## config.mk

```make
export PLATFORM = ihp-sg13g2
export DESIGN_NAME = word_unpack_reader
export DESIGN_NICKNAME = d
export VERILOG_FILES = /design/src/rtl/word_unpack_reader.sv
export SDC_FILE = /design/constraint.sdc
export NUM_CORES = 1
export LEC_CHECK = 0
export ABC_AREA = 1
export ABC_CLOCK_PERIOD_IN_PS = 900
export BUFFER_PORTS_ARGS = -buffer_cell sg13g2_buf_4
export CAP_MARGIN = 15
export CORE_MARGIN = 30
export CORE_UTILIZATION = 49
export DETAILED_ROUTE_END_ITERATION = 8
export GPL_TIMING_DRIVEN = 0
export PLACE_DENSITY = 0.8
export SLEW_MARGIN = 30
export SYNTH_ARGS = -nofsm -noshare
export SYNTH_HDL_FRONTEND = slang
export SYNTH_SLANG_ARGS = --single-unit
```

## constraint.sdc

```tcl
create_clock -name clk -period 0.9 [get_ports clk]
set_input_delay 0.045 -clock clk [delete_from_list [all_inputs] [get_ports clk]]
set_output_delay 0.045 -clock clk [all_outputs]
set_load 0.02 [all_outputs]
```

## src/rtl/word_unpack_reader.sv

```systemverilog
// word_unpack_reader: accepts a packed word {a[1:0], b[1:0], m0[3:0], m1[3:0]}
// (zero-extended), latches its decoded fields and streams the whole word out
// as 4-bit nibbles, most-significant nibble first.
//
// Handshakes: a transfer happens on a rising clk edge where valid && ready.
// valid never depends on ready; in_ready may depend on out_ready (it is high
// in STREAM only while the last nibble is being handed off), which lets a new
// word load on the same edge as the last nibble with no bubble.
module word_unpack_reader #(
  parameter int NIBBLES = 8,
  parameter int IDXW    = 4
) (
  input  logic                 clk,
  input  logic                 rst_n,
  input  logic                 in_valid,
  output logic                 in_ready,
  input  logic [4*NIBBLES-1:0] in_data,
  output logic                 out_valid,
  input  logic                 out_ready,
  output logic [3:0]           out_nibble,
  output logic [IDXW-1:0]      out_idx,
  output logic                 out_last,
  output logic [1:0]           fld_a,
  output logic [1:0]           fld_b,
  output logic [3:0]           fld_m0,
  output logic [3:0]           fld_m1,
  output logic                 a_gt_b,
  output logic                 hi_nonzero,
  output logic                 dbg_state
);

  localparam int W = 4 * NIBBLES;
  localparam logic [IDXW-1:0] IDX_TOP = IDXW'(NIBBLES - 1);

  typedef enum logic {
    IDLE   = 1'b0,
    STREAM = 1'b1
  } state_t;

  state_t          state_q, state_d;
  logic [W-1:0]    word_q, word_d;
  logic [IDXW-1:0] idx_q, idx_d;
  logic [1:0]      fld_a_q, fld_a_d;
  logic [1:0]      fld_b_q, fld_b_d;
  logic [3:0]      fld_m0_q, fld_m0_d;
  logic [3:0]      fld_m1_q, fld_m1_d;
  logic            a_gt_b_q, a_gt_b_d;
  logic            hi_nonzero_q, hi_nonzero_d;

  logic            hi_bits;
  logic            accept;
  logic [3:0]      nib_sel;

  // Bits above the packed fields only exist when the word is wider than 12.
  if (NIBBLES > 3) begin : g_hi
    assign hi_bits = |in_data[W-1:12];
  end else begin : g_no_hi
    assign hi_bits = 1'b0;
  end

  // Select the nibble addressed by the current index.
  always_comb begin
    nib_sel = 4'h0;
    for (int i = 0; i < NIBBLES; i++) begin
      if (idx_q == IDXW'(i)) nib_sel = word_q[4*i +: 4];
    end
  end

  // Handshake outputs; nibble and last are forced low outside STREAM.
  always_comb begin
    out_valid  = (state_q == STREAM);
    out_last   = out_valid && (idx_q == '0);
    in_ready   = !out_valid || (out_last && out_ready);
    out_nibble = out_valid ? nib_sel : 4'h0;
    out_idx    = idx_q;
    accept     = in_valid && in_ready;
    dbg_state  = state_q;
    fld_a      = fld_a_q;
    fld_b      = fld_b_q;
    fld_m0     = fld_m0_q;
    fld_m1     = fld_m1_q;
    a_gt_b     = a_gt_b_q;
    hi_nonzero = hi_nonzero_q;
  end

  // Next-state logic: index countdown, reload on accept, fields on accept.
  always_comb begin
    state_d      = state_q;
    word_d       = word_q;
    idx_d        = idx_q;
    fld_a_d      = fld_a_q;
    fld_b_d      = fld_b_q;
    fld_m0_d     = fld_m0_q;
    fld_m1_d     = fld_m1_q;
    a_gt_b_d     = a_gt_b_q;
    hi_nonzero_d = hi_nonzero_q;

    case (state_q)
      IDLE: begin
        if (accept) begin
          state_d = STREAM;
          idx_d   = IDX_TOP;
        end
      end
      STREAM: begin
        if (out_ready) begin
          if (idx_q != '0) begin
            idx_d = idx_q - 1'b1;
          end else if (in_valid) begin
            idx_d = IDX_TOP;
          end else begin
            state_d = IDLE;
          end
        end
      end
      default: state_d = IDLE;
    endcase

    if (accept) begin
      word_d       = in_data;
      fld_a_d      = in_data[11:10];
      fld_b_d      = in_data[9:8];
      fld_m0_d     = in_data[7:4];
      fld_m1_d     = in_data[3:0];
      a_gt_b_d     = (in_data[11:10] > in_data[9:8]);
      hi_nonzero_d = hi_bits;
    end
  end

  // State and data registers with synchronous active-low reset.
  always_ff @(posedge clk) begin
    if (!rst_n) begin
      state_q      <= IDLE;
      word_q       <= '0;
      idx_q        <= '0;
      fld_a_q      <= '0;
      fld_b_q      <= '0;
      fld_m0_q     <= '0;
      fld_m1_q     <= '0;
      a_gt_b_q     <= 1'b0;
      hi_nonzero_q <= 1'b0;
    end else begin
      state_q      <= state_d;
      word_q       <= word_d;
      idx_q        <= idx_d;
      fld_a_q      <= fld_a_d;
      fld_b_q      <= fld_b_d;
      fld_m0_q     <= fld_m0_d;
      fld_m1_q     <= fld_m1_d;
      a_gt_b_q     <= a_gt_b_d;
      hi_nonzero_q <= hi_nonzero_d;
    end
  end

endmodule

```

==> results of run 1 <==
## path summary, 6_finish.rpt
kind	start	end	slack (ns)	cells after the start
min reg2reg	a_gt_b$_SDFFE_PN0P_	a_gt_b$_SDFFE_PN0P_	0.32	2
min	in_data[25]	word_q[25]$_SDFFE_PN0P_	0.01	3
max	out_idx[1]$_SDFFE_PN0P_	out_nibble[0]	-0.39	9
max reg2reg	out_idx[1]$_SDFFE_PN0P_	word_q[1]$_SDFFE_PN0P_	-0.37	13
## flip-flops by register name, indices dropped and copies added (netlist names)
register and count:
word_q 32, out_idx 4, a_gt_b 1, dbg_state 1
hi_nonzero 1
## repair_timing
action                                 in CTS  in global routing
hold buffers                               10                  6
setup endpoints to repair                  44                 44
pin swaps                                  15                 16
gates resized for setup                    72                 31
setup buffers                              23                 11
endpoints found under the hold margin      11                  6
## Yosys cell counts, drive strengths merged
master / count
o21ai: 5
a21oi: 6
buf: 27
nor3: 37
inv: 15
nand4: 16
tiehi: 1
nor2: 96
nand2b: 4
nand3: 8
nor2b: 3
dfrbpq: 39
nand2: 40
## metal layers
layer | global-route usage | share of wire | wire, µm | up-vias
Metal2 | 0.167 | 0.56 | 6520 | 1135
Metal1 | - | - | - | 1296
Metal5 | 0 | 0 | 0 | -
Metal4 | 0.00153 | 0.028 | 328 | 0
Metal3 | 0.0949 | 0.41 | 4860 | 56
## cell families (layout without fill, tap and decap cells)
family,after synthesis,count (layout),share of synthesized area
simple gates,204,204,0.442
buf+inv,42,179,0.0804
other cells,1,39,0.00172
compound gates,11,11,0.0236
flops,39,39,0.453
## report_power, final
part           total, mW  internal, mW  switching [mW]
logic               1.29         0.678           0.608
clock network      0.862         0.433           0.430
registers           2.63          2.55          0.0821
total               4.78          3.66            1.12
## critical path: cells and delay by family (launching register included)
family	cells	cell delay, ns
AOI/OAI and AO/OA	2	0.23
and+or+nand+nor	3	0.23
DFF	1	0.20
buffers and inverters	4	0.37
## through the flow
stage          cells  setup slack, ns   util  total power, mW
2_1_floorplan    335           -0.101      -             3.15
3_3_place_gp     396           -0.252  0.653             3.49
3_5_place_dp     411           -0.488  0.666             3.55
4_1_cts          455           -0.359  0.770             4.64
5_1_grt          472           -0.481  0.811             4.94
6_report         472           -0.387  0.811             4.78
## cell type report
cell class	count	area share
Buffer	27	0.0519
Clock buffer	14	0.0246
Clock inverter	1	0.000803
Inverter	15	0.0166
Multi-Input combinational cell	215	0.317
Sequential cell	39	0.283
Tie cell	39	0.0418
Timing Repair Buffer	122	0.264
==> impl_results.html, run 1 <==
<table>
<tr><th>Metric</th><th>Value</th></tr>
<tr><th colspan="2">Floorplan</th></tr>
<tr><td>Horiz. Die Dim</td><td>153 µm</td></tr>
<tr><td>Die Span Y</td><td>153 µm</td></tr>
<tr><td>Std-Cell Core Area</td><td>8360 µm²</td></tr>
<tr><td>Standard-cell row count</td><td>24</td></tr>
<tr><td>Number of top-level pins</td><td>62</td></tr>
<tr><td>Die ar.</td><td>23400 µm²</td></tr>
<tr><td>Initial core utilization</td><td>0.505</td></tr>
<tr><td>Well-Tap Cells</td><td>0</td></tr>
<tr><th colspan="2">Place</th></tr>
<tr><td>Input/output buffers</td><td>61</td></tr>
<tr><td>Cell area after placement</td><td>5560 µm²</td></tr>
<tr><td>GP Congestion</td><td>0.519</td></tr>
<tr><td>DP HPWL</td><td>8.36 mm</td></tr>
<tr><th colspan="2">Outcome</th></tr>
<tr><td>Violations in the final reports</td><td>negative setup slack</td></tr>
<tr><td>Run status</td><td>finished with violations</td></tr>
<tr><th colspan="2">Critical path</th></tr>
<tr><td>Startpoint type of the worst setup path</td><td>flop</td></tr>
<tr><td>WP data required</td><td>0.85 ns</td></tr>
<tr><td>Category of the most critical setup path</td><td>reg -&gt; out</td></tr>
<tr><td>Critical path's slowest cell</td><td>sg13g2_dfrbpq_2</td></tr>
<tr><td>Critical path cell sequence</td><td>buf_1 &gt; buf_8 &gt; nor2_2 &gt; nand2_2 &gt; buf_4 &gt; o21ai_1 &gt; nor2_1 &gt; a21oi_2 &gt; buf_8</td></tr>
<tr><td>CP dominant cell by count</td><td>sg13g2_buf_8</td></tr>
<tr><td>Critical path fanouts, max</td><td>3</td></tr>
<tr><td>Delay of the slowest cell on the worst path</td><td>0.20 ns</td></tr>
<tr><td>Endpoint class of the critical path</td><td>primary output</td></tr>
<tr><td>WP data arrival</td><td>1.24 ns</td></tr>
<tr><th colspan="2">STA</th></tr>
<tr><td>Final-report max-slew violation count</td><td>0</td></tr>
<tr><td>Setup violators final</td><td>45</td></tr>
<tr><td>Final critical path time including I/O delays and setup</td><td>1.29 ns</td></tr>
<tr><td>Share of the clock period used by the worst path after layout</td><td>1.43</td></tr>
<tr><td>Actual transition at the worst max-transition pin</td><td>0.253 ns</td></tr>
<tr><td>Number of max-fanout violations in the final report</td><td>0</td></tr>
<tr><td>Unrepaired setup endpoints after global routing</td><td>true</td></tr>
<tr><td>Clock skew after layout</td><td>0.00523 ns</td></tr>
<tr><td>Post-Route Hold Slack</td><td>0.00982 ns</td></tr>
<tr><td>PnR worst setup slack</td><td>-0.387 ns</td></tr>
<tr><td>Post-route setup TNS</td><td>-14.41 ns</td></tr>
<tr><td>Hold violation count in the final report</td><td>0</td></tr>
<tr><td>Fmax</td><td>777 MHz</td></tr>
<tr><td>Slew headroom</td><td>0.899</td></tr>
<tr><th colspan="2">GRT</th></tr>
<tr><td>Number of antenna violations at the first check in global routing</td><td>0</td></tr>
<tr><td>GRT Resource Usage Total</td><td>0.0639</td></tr>
<tr><td>Largest net degree at the start of global routing</td><td>9</td></tr>
<tr><td>Number of global-route vias before repair</td><td>2455</td></tr>
<tr><td>Global-route wire length before repair</td><td>16.7 mm</td></tr>
<tr><td>Total grt overflow</td><td>0</td></tr>
<tr><th colspan="2">Cells and area</th></tr>
<tr><td>Most common library cell in the layout ignoring fill and taps</td><td>sg13g2_buf_4</td></tr>
<tr><td>Total area of sequential cells</td><td>1920 µm²</td></tr>
<tr><td>Number of diodes</td><td>0</td></tr>
<tr><td>Top library cells by usage in the layout, fill and taps aside</td><td>68 x sg13g2_buf_4, 65 x sg13g2_nor2_1, 46 x sg13g2_buf_1, 39 x sg13g2_tiehi, 35 x sg13g2_dfrbpq_1</td></tr>
<tr><td>Ratio of cells with drive above 1 in the final layout</td><td>0.409</td></tr>
<tr><td>Multi-input gate area</td><td>2150 µm²</td></tr>
<tr><td>Total Nets Final</td><td>504</td></tr>
<tr><td>Synthesis-to-finish area growth</td><td>60.6%</td></tr>
<tr><td>Number of filler cells placed in the layout</td><td>339</td></tr>
<tr><td>Total non-filler cell area in the finished layout</td><td>6780 µm²</td></tr>
<tr><th colspan="2">Job</th></tr>
<tr><td>Max cap viols</td><td>0</td></tr>
<tr><th colspan="2">CTS</th></tr>
<tr><td>Buffer cell driving the clock tree root</td><td>sg13g2_buf_4</td></tr>
<tr><td>Number of buffers on the longest clock path</td><td>2</td></tr>
<tr><td>Number of H-tree levels</td><td>3</td></tr>
<tr><td>Clk pin slew, worst setup/hold paths</td><td>0.04 ns</td></tr>
<tr><td>Insertion delay of the later-clocked pin in the worst-skew pair</td><td>0.23 ns</td></tr>
<tr><td># clock sinks</td><td>39</td></tr>
<tr><td>Number of buffers added by the clock tree synthesis step</td><td>9</td></tr>
<tr><td>TritonCTS clock tree</td><td>done</td></tr>
<tr><th colspan="2">Logic synthesis</th></tr>
<tr><td>Total of flip-flops plus latches after synthesis</td><td>39</td></tr>
<tr><td>Cell taking the most area after synthesis</td><td>sg13g2_dfrbpq_1</td></tr>
<tr><td>Top-area cell type share of the netlist area</td><td>0.453</td></tr>
<tr><td>Main area contributors after synthesis</td><td>sg13g2_dfrbpq_1 45%, sg13g2_nor2_1 16%, sg13g2_nor3_2 11%, sg13g2_nand2_1 6.4%, sg13g2_nand4_1 4.1%</td></tr>
<tr><td>Average cell area after synthesis</td><td>14.2 µm²</td></tr>
<tr><td>Register area share after synthesis</td><td>0.453</td></tr>
<tr><td>Warning count from the yosys run</td><td>1</td></tr>
<tr><td>Count of mapped cells out of synthesis</td><td>297</td></tr>
<tr><td>Post-Syn Area</td><td>4220 µm²</td></tr>
<tr><td>Distinct cells, synth</td><td>19</td></tr>
<tr><th colspan="2">Route</th></tr>
<tr><td>Vias per cell</td><td>5.27</td></tr>
<tr><td>Initial DRC Count</td><td>136</td></tr>
<tr><td>Vias</td><td>2487</td></tr>
<tr><td>Antenna Nets Post-Route</td><td>0</td></tr>
<tr><td>DR DRC count</td><td>0</td></tr>
<tr><td>Post-detailed-route wirelength per cell</td><td>24.8 µm</td></tr>
<tr><td>Final Routed Wirelength</td><td>11.7 mm</td></tr>
<tr><td>Number of optimization iterations in the first detailed-route pass</td><td>4</td></tr>
<tr><th colspan="2">Power</th></tr>
<tr><td>Max rail drop VDD</td><td>8.83 mV</td></tr>
<tr><td>Areal power density over the cells</td><td>705 nW/µm²</td></tr>
<tr><td>LEAKAGE</td><td>162 nW</td></tr>
<tr><th colspan="2">Worst hold path</th></tr>
<tr><td>Worst Hold Class</td><td>in -&gt; reg</td></tr>
</table>
No activity file was read; power rests on OpenSTA's default activity.
==> run 2: changes to the inputs <==
--- a/config.mk
+++ b/config.mk
@@ -5,12 +5,13 @@
 export SDC_FILE = /design/constraint.sdc
 export NUM_CORES = 1
 export LEC_CHECK = 0
-export ABC_AREA = 1
 export ABC_CLOCK_PERIOD_IN_PS = 900
 export BUFFER_PORTS_ARGS = -buffer_cell sg13g2_buf_4
 export CAP_MARGIN = 15
+export CELL_PAD_IN_SITES_DETAIL_PLACEMENT = 1
+export CELL_PAD_IN_SITES_GLOBAL_PLACEMENT = 2
 export CORE_MARGIN = 30
-export CORE_UTILIZATION = 49
+export CORE_UTILIZATION = 31
 export DETAILED_ROUTE_END_ITERATION = 8
 export GPL_TIMING_DRIVEN = 0
 export PLACE_DENSITY = 0.8
==> run 2 against run 1 <==
  * The flow still finishes with violations (negative setup slack)
  * Sequential cell count did not move
  * Maximum frequency grew 2.3%
  * Wire length rose by 13%
  * Non-clock buffer count up 12
  * Critical path type is now reg -> reg
  * Largest power group unchanged
  * Highest routed layer unchanged
==> impl_results.html, run 2 <==
<table>
<tr><th>Metric</th><th>Value</th></tr>
<tr><th colspan="2">Outcome</th></tr>
<tr><td>Run status</td><td>finished with violations</td></tr>
<tr><td>Violations in the final reports</td><td>negative setup slack</td></tr>
<tr><th colspan="2">Power</th></tr>
<tr><td>Areal power density over the cells</td><td>670 nW/µm²</td></tr>
<tr><td>Max rail drop VDD</td><td>13.5 mV</td></tr>
<tr><td>LEAKAGE</td><td>352 nW</td></tr>
<tr><th colspan="2">STA</th></tr>
<tr><td>Actual transition at the worst max-transition pin</td><td>0.288 ns</td></tr>
<tr><td>Number of max-fanout violations in the final report</td><td>0</td></tr>
<tr><td>Setup violators final</td><td>45</td></tr>
<tr><td>Final critical path time including I/O delays and setup</td><td>1.26 ns</td></tr>
<tr><td>Hold violation count in the final report</td><td>0</td></tr>
<tr><td>Final-report max-slew violation count</td><td>0</td></tr>
<tr><td>Slew headroom</td><td>0.885</td></tr>
<tr><td>Share of the clock period used by the worst path after layout</td><td>1.40</td></tr>
<tr><td>Fmax</td><td>795 MHz</td></tr>
<tr><td>Unrepaired setup endpoints after global routing</td><td>true</td></tr>
<tr><td>Clock skew after layout</td><td>0.00889 ns</td></tr>
<tr><td>PnR worst setup slack</td><td>-0.358 ns</td></tr>
<tr><td>Post-Route Hold Slack</td><td>0.137 ns</td></tr>
<tr><td>Post-route setup TNS</td><td>-13.06 ns</td></tr>
<tr><th colspan="2">Critical path</th></tr>
<tr><td>Critical path cell sequence</td><td>or4_1 &gt; o21ai_1 &gt; buf_4 &gt; buf_8 &gt; buf_16 &gt; buf_16 &gt; buf_16 &gt; nand2_2 &gt; a21oi_2</td></tr>
<tr><td>Count of cells along the worst register-to-register path</td><td>9</td></tr>
<tr><td>Critical path fanouts, max</td><td>8</td></tr>
<tr><td>WP data required</td><td>1.01 ns</td></tr>
<tr><td>Endpoint class of the critical path</td><td>flop</td></tr>
<tr><td>Worst flop-to-flop path endpoint</td><td>word_q[20]$_SDFFE_PN0P_</td></tr>
<tr><td>Category of the most critical setup path</td><td>reg -&gt; reg</td></tr>
<tr><td>Setup slack on the worst flop-to-flop path</td><td>-0.36 ns</td></tr>
<tr><td>Delay of the slowest cell on the worst path</td><td>0.24 ns</td></tr>
<tr><td>WP data arrival</td><td>1.37 ns</td></tr>
<tr><td>Startpoint type of the worst setup path</td><td>flop</td></tr>
<tr><td>Critical path's slowest cell</td><td>sg13g2_or4_1</td></tr>
<tr><td>CP dominant cell by count</td><td>sg13g2_buf_16</td></tr>
<tr><td>Launch instance of the worst register-to-register path</td><td>out_idx[2]$_SDFFE_PN0P_</td></tr>
<tr><th colspan="2">GRT</th></tr>
<tr><td>Number of antenna violations at the first check in global routing</td><td>0</td></tr>
<tr><td>GRT Resource Usage Total</td><td>0.0604</td></tr>
<tr><td>Total grt overflow</td><td>0</td></tr>
<tr><td>Number of global-route vias before repair</td><td>2449</td></tr>
<tr><td>Largest net degree at the start of global routing</td><td>9</td></tr>
<tr><td>Global-route wire length before repair</td><td>18.9 mm</td></tr>
<tr><th colspan="2">Cells and area</th></tr>
<tr><td>Fin util</td><td>0.583</td></tr>
<tr><td>Total non-filler cell area in the finished layout</td><td>7180 µm²</td></tr>
<tr><td>Ratio of cells with drive above 1 in the final layout</td><td>0.430</td></tr>
<tr><td>Register name with the most flops</td><td>word_q</td></tr>
<tr><td>Number of filler cells placed in the layout</td><td>780</td></tr>
<tr><td>Number of diodes</td><td>0</td></tr>
<tr><td>Total Nets Final</td><td>461</td></tr>
<tr><td>Synthesis-to-finish area growth</td><td>82.2%</td></tr>
<tr><td>Top library cells by usage in the layout, fill and taps aside</td><td>68 x sg13g2_buf_4, 39 x sg13g2_tiehi, 37 x sg13g2_buf_1</td></tr>
<tr><td>Max FFs per register</td><td>32</td></tr>
<tr><td>Most common library cell in the layout ignoring fill and taps</td><td>sg13g2_buf_4</td></tr>
<tr><th colspan="2">Route</th></tr>
<tr><td>DR DRC count</td><td>0</td></tr>
<tr><td>Vias</td><td>2310</td></tr>
<tr><td>Antenna Nets Post-Route</td><td>0</td></tr>
<tr><td>Initial DRC Count</td><td>167</td></tr>
<tr><td>Number of optimization iterations in the first detailed-route pass</td><td>4</td></tr>
<tr><td>Final Routed Wirelength</td><td>13.3 mm</td></tr>
<tr><td>Post-detailed-route wirelength per cell</td><td>30.9 µm</td></tr>
<tr><td>Vias per cell</td><td>5.37</td></tr>
<tr><th colspan="2">CTS</th></tr>
<tr><td>Clk pin slew, worst setup/hold paths</td><td>0.05 ns</td></tr>
<tr><td>Buffer cell driving the clock tree root</td><td>sg13g2_buf_4</td></tr>
<tr><td>Insertion delay of the later-clocked pin in the worst-skew pair</td><td>0.24 ns</td></tr>
<tr><td># clock sinks</td><td>39</td></tr>
<tr><td>Number of H-tree levels</td><td>3</td></tr>
<tr><td>TritonCTS clock tree</td><td>done</td></tr>
<tr><td>Number of buffers on the longest clock path</td><td>2</td></tr>
<tr><td>Number of buffers added by the clock tree synthesis step</td><td>9</td></tr>
<tr><th colspan="2">Floorplan</th></tr>
<tr><td>Die ar.</td><td>29800 µm²</td></tr>
<tr><td>Initial core utilization</td><td>0.320</td></tr>
<tr><td>Horiz. Die Dim</td><td>173 µm</td></tr>
<tr><td>Std-Cell Core Area</td><td>12300 µm²</td></tr>
<tr><td>Well-Tap Cells</td><td>0</td></tr>
<tr><td>Standard-cell row count</td><td>29</td></tr>
<tr><td>Number of top-level pins</td><td>62</td></tr>
<tr><td>Die Span Y</td><td>173 µm</td></tr>
<tr><th colspan="2">Place</th></tr>
<tr><td>Input/output buffers</td><td>61</td></tr>
<tr><td>Cell area after placement</td><td>5270 µm²</td></tr>
<tr><td>GP Congestion</td><td>0.532</td></tr>
<tr><td>DP HPWL</td><td>9.15 mm</td></tr>
<tr><th colspan="2">Logic synthesis</th></tr>
<tr><td>Cell taking the most area after synthesis</td><td>sg13g2_dfrbpq_1</td></tr>
<tr><td>Main area contributors after synthesis</td><td>sg13g2_dfrbpq_1 49%, sg13g2_a21oi_1 9.4%, sg13g2_nand2b_1 8.1%, sg13g2_nand2_2 5.5%, sg13g2_nand2_1 4.2%</td></tr>
<tr><td>Count of mapped cells out of synthesis</td><td>243</td></tr>
<tr><td>Average cell area after synthesis</td><td>16.2 µm²</td></tr>
<tr><td>Top_reg_cell synth</td><td>sg13g2_dfrbpq_1</td></tr>
<tr><td>Most common library cells after synthesis</td><td>41 x sg13g2_a21oi_1, 39 x sg13g2_dfrbpq_1, 35 x sg13g2_nand2b_1, 23 x sg13g2_nand2_1</td></tr>
<tr><td>Distinct cells, synth</td><td>26</td></tr>
<tr><td>Cell with the most instances after synthesis</td><td>sg13g2_a21oi_1</td></tr>
<tr><td>Top-area cell type share of the netlist area</td><td>0.485</td></tr>
<tr><td>Post-Syn Area</td><td>3940 µm²</td></tr>
<tr><td>Register area share after synthesis</td><td>0.485</td></tr>
<tr><td>Total of flip-flops plus latches after synthesis</td><td>39</td></tr>
<tr><td>Warning count from the yosys run</td><td>1</td></tr>
<tr><th colspan="2">Worst hold path</th></tr>
<tr><td>Count of cells along the worst hold path</td><td>4</td></tr>
<tr><td>End point of the worst hold path</td><td>out_idx[3]$_SDFFE_PN0P_</td></tr>
<tr><td>Min-delay src</td><td>out_ready</td></tr>
<tr><td>Worst Hold Class</td><td>in -&gt; reg</td></tr>
<tr><th colspan="2">Job</th></tr>
<tr><td>Max cap viols</td><td>0</td></tr>
</table>
run 2: stage by stage:
stage | worst slack (ns) | instances | power, mW
floorplan | -0.137 | 281 | 3.02
global route | -0.432 | 430 | 4.99
finish | -0.358 | 430 | 4.81
detailed placement | -0.855 | 357 | 3.39
global placement | -0.298 | 342 | 3.34
CTS | -0.313 | 423 | 4.66
run 2: how the worst max path moves through the flow:
stage,startpoint,to,slack [ns],depth (start not counted)
final,out_idx[2]$_SDFFE_PN0P_,word_q[20]$_SDFFE_PN0P_,-0.36,9
after global routing,out_idx[2]$_SDFFE_PN0P_,out_nibble[1],-0.43,6
after CTS,out_idx[2]$_SDFFE_PN0P_,out_nibble[1],-0.31,7
after detailed placement,dbg_state$_SDFF_PN0_,word_q[11]$_SDFFE_PN0P_,-0.85,11
after global placement,out_idx[1]$_SDFFE_PN0P_,hi_nonzero$_SDFFE_PN0P_,-0.30,6
after floorplan,out_idx[0]$_SDFFE_PN0P_,word_q[10]$_SDFFE_PN0P_,-0.14,7
run 2: logic make-up after synthesis:
| family | count (synthesis) | share of synthesized area |
|---|---|---|
| simple gates | 103 | 0.240 |
| compound gates | 57 | 0.139 |
| flops | 39 | 0.485 |
| buf+inv | 35 | 0.0774 |
| mux | 8 | 0.0571 |
| other cells | 1 | 0.00184 |
run 2: where the power goes:
part	switching, mW	internal (mW)
Sequential	0.0621	2.49
Combinational	0.525	0.829
Clock	0.457	0.445
Total	1.04	3.76
run 2: layout make-up:
class	instances	area, µm²	area share
multi-input combinational	168	1990	0.278
sequential	39	1920	0.268
buffer	24	347	0.0483
clock buffer	15	174	0.0243
timing repair buffer	137	2420	0.337
clock inverter	1	5.44	0.000759
inverter	7	38.1	0.00531
tie	39	283	0.0394
run 2: layer usage:
metal / wire length, µm / vias up / GRT usage
Metal1: - / 1179 / -
Metal5: 0 / - / 0
Metal4: 463 / 0 / 0
Metal3: 5380 / 64 / 0.0886
Metal2: 7430 / 1067 / 0.161
run 2: critical path: cells and delay by family (launching register included):
| kind | cells | cell delay, ns |
|---|---|---|
| buf+inv | 5 | 0.45 |
| simple gates | 2 | 0.29 |
| flops | 1 | 0.21 |
| compound gates | 2 | 0.18 |
run 2: repair_timing:
item                       CTS  global route
pin swaps                   31            26
hold buffers                34             1
cloned                       0             0
setup endpoints to repair   44            45
hold endpoints to repair    36             1
setup buffers               18            11
resized for setup           91            51
